$ cat config.mk
export PLATFORM = ihp-sg13g2
export DESIGN_NAME = pll_lock_supervisor
export DESIGN_NICKNAME = d
export VERILOG_FILES = /design/src/rtl/pll_lock_supervisor.sv
export SDC_FILE = /design/constraint.sdc
export NUM_CORES = 1
export LEC_CHECK = 0
export ABC_CLOCK_PERIOD_IN_PS = 1720
export BUFFER_PORTS_ARGS = -buffer_cell sg13g2_buf_2
export CAP_MARGIN = 10
export CORE_MARGIN = 35
export CORE_UTILIZATION = 50
export CTS_BUF_LIST = sg13g2_buf_4 sg13g2_buf_8
export CTS_CLUSTER_DIAMETER = 50
export CTS_CLUSTER_SIZE = 7
export DETAILED_ROUTE_END_ITERATION = 8
export GPL_ROUTABILITY_DRIVEN = 0
export MAX_ROUTING_LAYER = Metal4
export PLACE_DENSITY = 0.7
export SLEW_MARGIN = 5
export SYNTH_ARGS = -nofsm -noshare
export SYNTH_HDL_FRONTEND = slang
export SYNTH_SLANG_ARGS = --single-unit
export TNS_END_PERCENT = 5
$ cat constraint.sdc
create_clock -name clk -period 1.72 [get_ports clk]
set_clock_uncertainty 0.1 [all_clocks]
set_input_delay 0.344 -clock clk [delete_from_list [all_inputs] [get_ports clk]]
set_output_delay 0.344 -clock clk [all_outputs]
set_load 0.01 [all_outputs]
$ cat src/rtl/pll_lock_supervisor.sv
// -----------------------------------------------------------------------------
// pll_lock_supervisor
// Watches the (asynchronous) PLL LOCK output from the 25 MHz reference domain,
// debounces it, and generates the system reset for all PLL-clocked logic.
// Because it runs on the PLL reference clock, it keeps working while the PLL
// is unlocked.
//
// Optional feature macro: PLL_RELOCK_EN
//   defined   : a WAIT timeout enters RELOCK, which pulses pll_rst for
//               RST_PULSE_CYCLES and then retries from WAIT, forever.
//   undefined : pll_rst is tied 0. On timeout the FSM stays in WAIT with the
//               counter held, and timeout stays set.
//
// Ports
//   clk        in   1      25 MHz reference clock
//   rst_n      in   1      asynchronous, active-low reset
//   locked     in   1      PLL LOCK, asynchronous to clk
//   sys_rst_n  out  1      system reset, low = reset (high only in RUN)
//   ready      out  1      high while state==RUN
//   timeout    out  1      sticky: no lock within TIMEOUT_CYCLES
//   loss_cnt   out  CNT_W  lock losses seen in RUN, saturating
//   pll_rst    out  1      drives EHXPLLL RST
// -----------------------------------------------------------------------------
module pll_lock_supervisor #(
    parameter int SYNC_STAGES      = 2,
    parameter int STABLE_CYCLES    = 1024,
    parameter int HOLD_CYCLES      = 16,
    parameter int TIMEOUT_CYCLES   = 65536,
    parameter int RST_PULSE_CYCLES = 8,
    parameter int CNT_W            = 8
) (
    input  logic             clk,
    input  logic             rst_n,
    input  logic             locked,
    output logic             sys_rst_n,
    output logic             ready,
    output logic             timeout,
    output logic [CNT_W-1:0] loss_cnt,
    output logic             pll_rst
);

    // One counter is shared by every state, so it must cover the largest count.
    localparam int MAX_A = (STABLE_CYCLES > HOLD_CYCLES) ? STABLE_CYCLES : HOLD_CYCLES;
    localparam int MAX_B = (TIMEOUT_CYCLES > RST_PULSE_CYCLES) ? TIMEOUT_CYCLES : RST_PULSE_CYCLES;
    localparam int MAX_C = (MAX_A > MAX_B) ? MAX_A : MAX_B;
    localparam int CW    = $clog2(MAX_C) + 1;

    localparam logic [CW-1:0] STABLE_TC  = CW'(STABLE_CYCLES - 1);
    localparam logic [CW-1:0] HOLD_TC    = CW'(HOLD_CYCLES - 1);
    localparam logic [CW-1:0] TIMEOUT_TC = CW'(TIMEOUT_CYCLES - 1);

    typedef enum logic [2:0] {
        S_WAIT,
        S_STABLE,
        S_HOLD,
        S_RUN,
        S_RELOCK
    } state_t;

    state_t                 state;
    logic [CW-1:0]          cnt;
    logic [SYNC_STAGES-1:0] sync;
    logic                   lock_s;

    assign lock_s = sync[SYNC_STAGES-1];

`ifdef PLL_RELOCK_EN
    localparam logic [CW-1:0] PULSE_TC = CW'(RST_PULSE_CYCLES - 1);
`else
    assign pll_rst = 1'b0;
`endif

    always_ff @(posedge clk or negedge rst_n) begin
        if (!rst_n) begin
            state     <= S_WAIT;
            cnt       <= '0;
            sync      <= '0;
            sys_rst_n <= 1'b0;
            ready     <= 1'b0;
            timeout   <= 1'b0;
            loss_cnt  <= '0;
`ifdef PLL_RELOCK_EN
            pll_rst   <= 1'b0;
`endif
        end else begin
            sync <= {sync[SYNC_STAGES-2:0], locked};

            case (state)
                S_WAIT: begin
                    // Lock wins over a simultaneous terminal count.
                    if (lock_s) begin
                        state <= S_STABLE;
                        cnt   <= '0;
                    end else if (cnt == TIMEOUT_TC) begin
                        timeout <= 1'b1;
`ifdef PLL_RELOCK_EN
                        state   <= S_RELOCK;
                        cnt     <= '0;
                        pll_rst <= 1'b1;
`endif
                        // Without relock the counter simply parks here.
                    end else begin
                        cnt <= cnt + CW'(1);
                    end
                end

                S_STABLE: begin
                    if (!lock_s) begin
                        state <= S_WAIT;
                        cnt   <= '0;
                    end else if (cnt == STABLE_TC) begin
                        state <= S_HOLD;
                        cnt   <= '0;
                    end else begin
                        cnt <= cnt + CW'(1);
                    end
                end

                S_HOLD: begin
                    if (!lock_s) begin
                        state <= S_WAIT;
                        cnt   <= '0;
                    end else if (cnt == HOLD_TC) begin
                        state     <= S_RUN;
                        cnt       <= '0;
                        sys_rst_n <= 1'b1;
                        ready     <= 1'b1;
                        timeout   <= 1'b0;
                    end else begin
                        cnt <= cnt + CW'(1);
                    end
                end

                S_RUN: begin
                    if (!lock_s) begin
                        state     <= S_WAIT;
                        cnt       <= '0;
                        sys_rst_n <= 1'b0;
                        ready     <= 1'b0;
                        if (loss_cnt != {CNT_W{1'b1}})
                            loss_cnt <= loss_cnt + CNT_W'(1);
                    end
                end

`ifdef PLL_RELOCK_EN
                S_RELOCK: begin
                    // Lock state is ignored until the RST pulse has finished.
                    if (cnt == PULSE_TC) begin
                        state   <= S_WAIT;
                        cnt     <= '0;
                        pll_rst <= 1'b0;
                    end else begin
                        cnt <= cnt + CW'(1);
                    end
                end
`endif

                default: begin
                    state     <= S_WAIT;
                    cnt       <= '0;
                    sys_rst_n <= 1'b0;
                    ready     <= 1'b0;
                end
            endcase
        end
    end

endmodule

$ cat ihp-sg13g2_excerpts/config.mk
# From ihp-sg13g2/config.mk (excerpt)
# A value set with ?= is a default, which the design's own settings replace.
export DONT_USE_CELLS += \
sg13g2_lgcp_1 \
sg13g2_sighold \
sg13g2_slgcp_1 \
sg13g2_dfrbp_2
export CORE_MARGIN ?= 17.5
export PLACE_DENSITY ?= 0.65
export MIN_ROUTING_LAYER    ?= Metal2
export MAX_ROUTING_LAYER    ?= Metal5
$ cat ihp-sg13g2_excerpts/tech.lef
# From ihp-sg13g2/lef/sg13g2_tech.lef (excerpt)
LAYER Metal1
  TYPE ROUTING ;
  DIRECTION HORIZONTAL ;
  PITCH 0.42 ;
  WIDTH 0.16 ;
END Metal1
LAYER Metal2
  TYPE ROUTING ;
  DIRECTION VERTICAL ;
  PITCH 0.48 ;
  WIDTH 0.20 ;
END Metal2
LAYER Metal3
  TYPE ROUTING ;
  DIRECTION HORIZONTAL ;
  PITCH 0.42 ;
  WIDTH 0.20 ;
END Metal3
LAYER Metal4
  TYPE ROUTING ;
  DIRECTION VERTICAL ;
  PITCH 0.48 ;
  WIDTH 0.20 ;
END Metal4
LAYER Metal5
  TYPE ROUTING ;
  DIRECTION HORIZONTAL ;
  PITCH 0.42 ;
  WIDTH 0.20 ;
END Metal5
# From ihp-sg13g2/lef/sg13g2_stdcell.lef (excerpt)
SITE CoreSite
  CLASS CORE ;
  SIZE 0.48 BY 3.78 ;
END CoreSite
$ cat ihp-sg13g2_excerpts/setRC.tcl
# From ihp-sg13g2/setRC.tcl (excerpt)
# kohm/um and pF/um, for estimates until the routed wires are extracted.
set_layer_rc -layer Metal2 -resistance 2.53519E-03 -capacitance 1.69121E-04
set_layer_rc -layer Metal3 -resistance 1.54329E-03 -capacitance 1.82832E-04
set_layer_rc -layer Metal4 -resistance 6.31424E-04 -capacitance 1.66454E-04
set_layer_rc -layer Metal5 -resistance 6.84051E-04 -capacitance 8.57431E-05
set_wire_rc -signal -resistance 2.07259E-03 -capacitance 1.73072E-04
set_wire_rc -clock -resistance 2.48603E-03 -capacitance 1.44812E-04
$ cat ihp-sg13g2_excerpts/cells.lib
/* Excerpt of the cell library that the flow read, with its values unchanged. It holds, for a
   selection of cell families, the type with the most total area after synthesis. It also covers
   part of the worst setup path after layout. Delay tables are given for some arcs of that path, cut
   to the rows and columns near its slews and loads. Further tables are examples, with their first
   few index points only. Other cells, attributes and tables are omitted. */
/* ihp-sg13g2/lib/sg13g2_stdcell_typ_1p20V_25C.lib */
library (sg13g2_stdcell_typ_1p20V_25C) {
  delay_model : table_lookup;
  capacitive_load_unit (1,pf);
  leakage_power_unit : "1pW";
  time_unit : "1ns";
  voltage_unit : "1V";
  input_threshold_pct_fall : 50;
  input_threshold_pct_rise : 50;
  nom_temperature : 25;
  nom_voltage : 1.2;
  output_threshold_pct_fall : 50;
  output_threshold_pct_rise : 50;
  slew_lower_threshold_pct_fall : 20;
  slew_lower_threshold_pct_rise : 20;
  slew_upper_threshold_pct_fall : 80;
  slew_upper_threshold_pct_rise : 80;
  operating_conditions (sg13g2_stdcell_typ_1p20V_25C) {
    process : 1;
    temperature : 25;
    voltage : 1.2;
  }
  power_lut_template (POWER_7x7ds1) {
    variable_1 : input_transition_time;
    variable_2 : total_output_net_capacitance;
  }
  lu_table_template (TIMING_DELAY_7x7ds1) {
    variable_1 : input_net_transition;
    variable_2 : total_output_net_capacitance;
  }
  power_lut_template (passive_POWER_7x1ds1) {
    variable_1 : input_transition_time;
  }
  cell (sg13g2_a21oi_1) {
    area : 9.072;
    cell_leakage_power : 114.477;
    pin (Y) {
      direction : "output";
      function : "!((A1*A2)+B1)";
      max_capacitance : 0.3;
      timing () {
        related_pin : "A2";
        timing_sense : negative_unate;
        timing_type : combinational;
        cell_rise (TIMING_DELAY_7x7ds1) {
          index_1 ("0.0186, 0.0966");
          index_2 ("0.001, 0.0234");
          values ( \
            "0.0549455, 0.186451", \
            "0.0831245, 0.219637" \
          );
        }
      }
    }
    pin (A1) {
      direction : "input";
      capacitance : 0.00301392;
    }
    pin (A2) {
      direction : "input";
      capacitance : 0.00304949;
    }
    pin (B1) {
      direction : "input";
      capacitance : 0.00287829;
    }
  }
  cell (sg13g2_and4_1) {
    area : 14.5152;
    pin (X) {
      direction : "output";
      function : "(A*B*C*D)";
      max_capacitance : 0.3;
      timing () {
        related_pin : "A";
        timing_sense : positive_unate;
        timing_type : combinational;
        cell_rise (TIMING_DELAY_7x7ds1) {
          index_1 ("0.0186, 0.0966, 0.174, 0.3294");
          index_2 ("0.0234, 0.039");
          values ( \
            "0.19665, 0.242218", \
            "0.227413, 0.2729", \
            "0.252895, 0.298685", \
            "0.291996, 0.338017" \
          );
        }
      }
    }
    pin (A) {
      direction : "input";
      capacitance : 0.00236977;
    }
    pin (B) {
      direction : "input";
      capacitance : 0.00249579;
    }
    pin (C) {
      direction : "input";
      capacitance : 0.00249119;
    }
    pin (D) {
      direction : "input";
      capacitance : 0.00249915;
    }
  }
  cell (sg13g2_buf_1) {
    area : 7.2576;
    pin (X) {
      direction : "output";
      function : "A";
      max_capacitance : 0.3;
      timing () {
        related_pin : "A";
        timing_sense : positive_unate;
        timing_type : combinational;
        cell_rise (TIMING_DELAY_7x7ds1) {
          index_1 ("0.174, 0.3294");
          index_2 ("0.0234, 0.039");
          values ( \
            "0.170779, 0.214343", \
            "0.202704, 0.246186" \
          );
        }
      }
    }
    pin (A) {
      direction : "input";
      capacitance : 0.00226339;
    }
  }
  cell (sg13g2_dfrbpq_1) {
    area : 48.9888;
    cell_leakage_power : 510.516;
    pin (Q) {
      direction : "output";
      function : "IQ";
      max_capacitance : 0.3;
      timing () {
        related_pin : "CLK";
        timing_sense : non_unate;
        timing_type : rising_edge;
        cell_rise (TIMING_DELAY_7x7ds1) {
          index_1 ("0.0186, 0.0966");
          index_2 ("0.0234, 0.039, 0.0648");
          values ( \
            "0.221556, 0.264872, 0.336742", \
            "0.259702, 0.303134, 0.374646" \
          );
        }
      }
    }
    pin (CLK) {
      direction : "input";
      capacitance : 0.00276968;
      internal_power () {
        rise_power (passive_POWER_7x1ds1) {
          index_1 ("0.0186, 0.0966");
          values ( \
            "0.0110468, 0.0106605" \
          );
        }
      }
    }
    pin (D) {
      direction : "input";
      capacitance : 0.00141962;
    }
    pin (RESET_B) {
      direction : "input";
      capacitance : 0.00508666;
    }
    ff (IQ,IQN) {
      clear : "RESET_B'";
      clocked_on : "CLK";
      next_state : "D";
    }
  }
  cell (sg13g2_nand4_1) {
    area : 10.8864;
    cell_leakage_power : 91.5718;
    pin (Y) {
      direction : "output";
      function : "!(A*B*C*D)";
      max_capacitance : 0.3;
      timing () {
        related_pin : "B";
        timing_sense : negative_unate;
        timing_type : combinational;
        cell_fall (TIMING_DELAY_7x7ds1) {
          index_1 ("0.0186, 0.0966, 0.174");
          index_2 ("0.001, 0.0234");
          values ( \
            "0.0712232, 0.249198", \
            "0.0971045, 0.281225", \
            "0.115536, 0.311595" \
          );
        }
      }
    }
    pin (A) {
      direction : "input";
      capacitance : 0.00287103;
    }
    pin (B) {
      direction : "input";
      capacitance : 0.00301034;
    }
    pin (C) {
      direction : "input";
      capacitance : 0.00302907;
    }
    pin (D) {
      direction : "input";
      capacitance : 0.00299934;
    }
  }
  cell (sg13g2_nor2_1) {
    area : 7.2576;
    cell_leakage_power : 82.9235;
    pin (Y) {
      direction : "output";
      function : "!(A+B)";
      max_capacitance : 0.3;
    }
    pin (A) {
      direction : "input";
      capacitance : 0.00304068;
    }
    pin (B) {
      direction : "input";
      capacitance : 0.00291906;
    }
  }
  cell (sg13g2_o21ai_1) {
    area : 9.072;
    cell_leakage_power : 126.64;
    pin (Y) {
      direction : "output";
      function : "!((A1+A2)*B1)";
      max_capacitance : 0.3;
      timing () {
        related_pin : "A1";
        timing_sense : negative_unate;
        timing_type : combinational;
        cell_rise (TIMING_DELAY_7x7ds1) {
          index_1 ("0.174, 0.3294");
          index_2 ("0.001, 0.0234");
          values ( \
            "0.113884, 0.283765", \
            "0.14018, 0.334521" \
          );
        }
      }
      internal_power () {
        related_pin : "B1";
        rise_power (POWER_7x7ds1) {
          index_1 ("0.0186, 0.0966");
          index_2 ("0.001, 0.0234");
          values ( \
            "0.00172614, 0.00224959", \
            "0.00156982, 0.00200902" \
          );
        }
      }
    }
    pin (A1) {
      direction : "input";
      capacitance : 0.00337155;
    }
    pin (A2) {
      direction : "input";
      capacitance : 0.0033406;
    }
    pin (B1) {
      direction : "input";
      capacitance : 0.00320963;
    }
  }
}
# The excerpt's cells in the synthesized netlist
[synth_cell_usage]
columns = ["cell_type", "count", "area_um2"]
rows = [
  ["dfrbpq_1", 31, 1518.7],
  ["o21ai_1", 26, 235.9],
  ["nand4_1", 14, 152.4],
  ["a21oi_1", 16, 145.2],
  ["nor2_1", 18, 130.6],
  ["and4_1", 6, 87.1],
  ["buf_1", 6, 43.5],
  ["types not in the excerpt (24)", 105, 1025.1],
  ["total", 222, 3338.4],
]

# Cell delays on the worst setup path of the routed design
# With extracted wires. A load is pins plus wire; the timer also models wire resistance, so a delay can differ from the table's value at that load.
[layout_launch]
path_type = "flip-flop to flip-flop"
launch_clk_at_ns = 0.2190
[layout_path_arcs]
columns = ["cell_type", "arc", "edges", "input_wire_delay_ns", "input_transition_ns", "fanout", "load_pF", "arc_delay_ns"]
rows = [
  ["dfrbpq_1", "CLK to Q", "rise to rise", 0.0000, 0.0352, 8, 0.0329, 0.2558],
  ["and4_1", "A to X", "rise to rise", 0.0005, 0.1389, 8, 0.0358, 0.2775],
  ["nand4_1", "B to Y", "rise to fall", 0.0005, 0.1616, 4, 0.0157, 0.2396],
  ["o21ai_1", "A1 to Y", "fall to rise", 0.0001, 0.2098, 4, 0.0157, 0.2353],
  ["buf_1", "A to X", "rise to rise", 0.0001, 0.1964, 5, 0.0243, 0.1775],
  ["a21oi_1", "B1 to Y", "rise to fall", 0.0005, 0.1060, 1, 0.0042, 0.0567],
  ["a21oi_1", "A2 to Y", "fall to rise", 0.0000, 0.0670, 1, 0.0030, 0.0845],
]
[layout_capture]
arrival_ns = 1.5477
required_ns = 1.7164
setup_slack_ns = 0.1686

==> summary.json <==
{
  "cts-htree-levels": 3,
  "tritoncts_num_sinks": 31,
  "numCtsBuffers": 9,
  "finalCriticalPeriod_ns": 1.551,
  "floorplan.die.width_um": 151.7,
  "row_count": 20,
  "routedWlPerCell_um": 22.83,
  "layout_commonest_cell": "sg13g2_dfrbpq_1",
  "cts-hold-fix-buffers": 0,
  "routed_wirelength_um": 5662,
  "effective_utilization_at_floorplan_pct": 54.12,
  "fin_ws_ns": 0.1686,
  "timing.final.hold_violations": 0,
  "area_delta_synth_final_pct": 6.250,
  "crit_type": "reg2reg",
  "critical-path-max-stage-delay_ns": 0.28,
  "cp_data_arrival_time_ns": 1.55,
  "maxClockFrequency_mhz": 644.6,
  "cts_setup_buffers": 0,
  "worstRegToRegCells": 6,
  "grt_start_max_net_pins": 9,
  "syn_area_per_cell_um2": 15.04,
  "groute.usage.overall_pct": 4.653,
  "grt_first_pass_wirelength_um": 9000,
  "finalNetCount": 252,
  "grt_pass1_vias": 1556,
  "tapCellCount": 0,
  "worst_pin_slew_ns": 0.2910,
  "number_of_max_fanout_violations_in_the_final_report": 0,
  "postCtsResizedCells": 0,
  "worst_hold_path_ep": "sync[1]",
  "drtIter0Drc": 92,
  "timing.critical_path.to_type": "register",
  "path_buf_inv": 1,
  "power_leakage_nw": 176.8,
  "clk_root_buffer_cell": "sg13g2_buf_4",
  "critical_path_peak_fanout": 8,
  "power_mw": 1.400,
  "postSynthRegisterBits": 31,
  "slew_headroom_pct": 88.40,
  "drt_pass1_iterations": 4,
  "antenna_found_initial": 0,
  "rsz0062_at_grt": "no",
  "timing.hold.worst.class": "reg2reg",
  "final_setup_violation_count": 0,
  "synth-warning-count": 1,
  "cp-start-kind": "register",
  "commonest_non_fill_non_tap_cells_in_the_layout": "sg13g2_dfrbpq_1 (31), sg13g2_o21ai_1 (26), sg13g2_nand2_1 (20)",
  "run_status": "finished, final reports clean",
  "dr_total_vias": 1634,
  "cpMaxStageDelayCell": "sg13g2_and4_1",
  "worst_case_clock_buffer_depth": 2,
  "ratio_of_cells_with_drive_above_1_in_the_final_layout_pct": 9.677,
  "synth.distinct_cells": 31,
  "worst_ir_drop_vdd_uv": 3012,
  "worst_skew_pair.late_latency_ns": 0.22,
  "worst_path_most_repeated_cell": "sg13g2_a21oi_1",
  "worst-endpoint-required_ns": 1.72,
  "antenna_left": 0,
  "chipHeight_um": 151.7,
  "cts_tree": "built",
  "fin_worst_hold_slack_ns": 0.09846,
  "design.portCount": 15,
  "fillers": 353,
  "min-delay-start": "sync[0]",
  "timing.rr.end": "cnt[13]",
  "setup_tns_ns": 0,
  "dpl_cell_area_mm2": 0.003411,
  "synthCells": 222,
  "antennaDiodeCount": 0,
  "numPortBuffers": 13,
  "final_instance_area_mm2": 0.003547,
  "critical_path.cell_chain": "and4_1 -> nand4_1 -> o21ai_1 -> buf_1 -> a21oi_1 -> a21oi_1",
  "seq_area_frac_synth_pct": 45.49,
  "reg2reg_slack_ns": 0.17,
  "mappedNetlistNets": 225,
  "timing.hold.worst_path_depth": 0,
  "post-route-period-util_pct": 90.20,
  "dpl.hpwl_um": 4364,
  "core_mm2": 0.006169,
  "crit-reg2reg-launch": "cnt[0]",
  "clk_pin_slew_ns": 0.04,
  "cpLargestDelayFamily": "simple AND/OR/NAND/NOR gates",
  "mappedNetlistArea_mm2": 0.003338,
  "pre_cts_setup_slack_ns": 0.2123,
  "count_of_max_cap_constraint_violations": 0,
  "remaining_drc_errors": 0,
  "report.final.slew_viol_count": 0,
  "fp.dieArea_mm2": 0.02302,
  "route.detailed.vias_per_inst": 6.589,
  "grt_overflow_total": 0,
  "power_density_mw_per_mm2": 394.6
}
-- per-stage QoR --
| step | util [%] | std cells |
|---|---|---|
| final | 57.50 | 248 |
| after global routing | 57.50 | 248 |
| after CTS | 57.50 | 248 |
| after detailed placement | 55.29 | 238 |
| after global placement | 55.29 | 238 |
| after floorplan | - | 222 |
-- cell usage after synthesis --
cell type / number / area [µm²]
sg13g2_a21o_1: 1 / 12.70
sg13g2_a21oi_1: 16 / 145.2
sg13g2_a21oi_2: 1 / 14.52
sg13g2_a221oi_1: 4 / 58.06
sg13g2_a22oi_1: 2 / 21.70
sg13g2_and2_1: 4 / 36.29
sg13g2_and3_1: 3 / 38.10
sg13g2_and4_1: 6 / 87.09
sg13g2_buf_1: 6 / 43.55
sg13g2_buf_2: 2 / 18.14
sg13g2_buf_4: 2 / 29.03
sg13g2_buf_8: 3 / 70.76
sg13g2_dfrbpq_1: 31 / 1519
sg13g2_inv_1: 16 / 87.09
sg13g2_mux2_2: 1 / 19.96
sg13g2_nand2_1: 20 / 145.2
sg13g2_nand2b_1: 1 / 9.072
sg13g2_nand3_1: 14 / 127.0
sg13g2_nand3b_1: 2 / 25.40
sg13g2_nand4_1: 14 / 152.4
sg13g2_nor2_1: 18 / 130.6
sg13g2_nor2b_1: 4 / 36.29
sg13g2_nor3_1: 11 / 99.79
sg13g2_nor4_1: 2 / 21.77
sg13g2_o21ai_1: 26 / 235.9
sg13g2_or2_1: 2 / 18.14
sg13g2_or3_1: 1 / 12.70
sg13g2_or4_1: 1 / 14.52
sg13g2_tielo: 1 / 7.258
sg13g2_xnor2_1: 4 / 58.06
sg13g2_xor2_1: 3 / 43.55
-- sequential cells by signal, summed over array words and instances (netlist names) --
| name | flops |
|---|---|
| sync | 2 |
| ready | 1 |
| state | 2 |
| cnt | 17 |
| loss_cnt | 8 |
| timeout | 1 |
-- power by group --
part | switching [mW] | total (mW) | internal, mW
logic | 0.0348 | 0.0519 | 0.0171
clock network | 0.165 | 0.357 | 0.192
registers | 0.00791 | 0.991 | 0.983
-- cells by family after synthesis --
| logic type | count (synthesis) | share of synthesized area, % |
|---|---|---|
| simple gates | 103 | 28.59 |
| compound gates | 50 | 14.62 |
| flops | 31 | 45.49 |
| buf+inv | 29 | 7.446 |
| xor+xnor | 7 | 3.044 |
| mux | 1 | 0.5978 |
| other cells | 1 | 0.2174 |
-- cell type report --
class | count | area [µm²] | share of cell area, %
sequential | 31 | 1519 | 42.81
inverter | 16 | 87.09 | 2.455
tie | 1 | 7.258 | 0.2046
timing repair buffer | 29 | 234.1 | 6.598
clock inverter | 1 | 5.443 | 0.1535
clock buffer | 9 | 130.6 | 3.683
multi-input combinational | 161 | 1564 | 44.09
-- per-layer routing --
layer / global-route usage [%] / share of wire, % / wire [µm] / vias up
Metal1: - / - / - / 861
Metal5: - / 0 / 0 / -
Metal2: 7.837 / 50 / 2828 / 746
Metal3: 5.821 / 47 / 2683 / 27
Metal4: 0 / 2.6 / 150 / 0
-- worst max-delay path by stage --
| stage | from | endpoint | slack [ns] | depth (start not counted) |
|---|---|---|---|---|
| after floorplan | cnt[0] | cnt[14] | 0.43 | 7 |
| after global placement | cnt[0] | cnt[14] | 0.22 | 6 |
| after detailed placement | cnt[0] | cnt[13] | 0.21 | 6 |
| after CTS | cnt[0] | cnt[13] | 0.19 | 6 |
| after global routing | cnt[0] | cnt[13] | 0.04 | 6 |
| final | cnt[0] | cnt[13] | 0.17 | 6 |
Power figures use the tool's default switching activity.
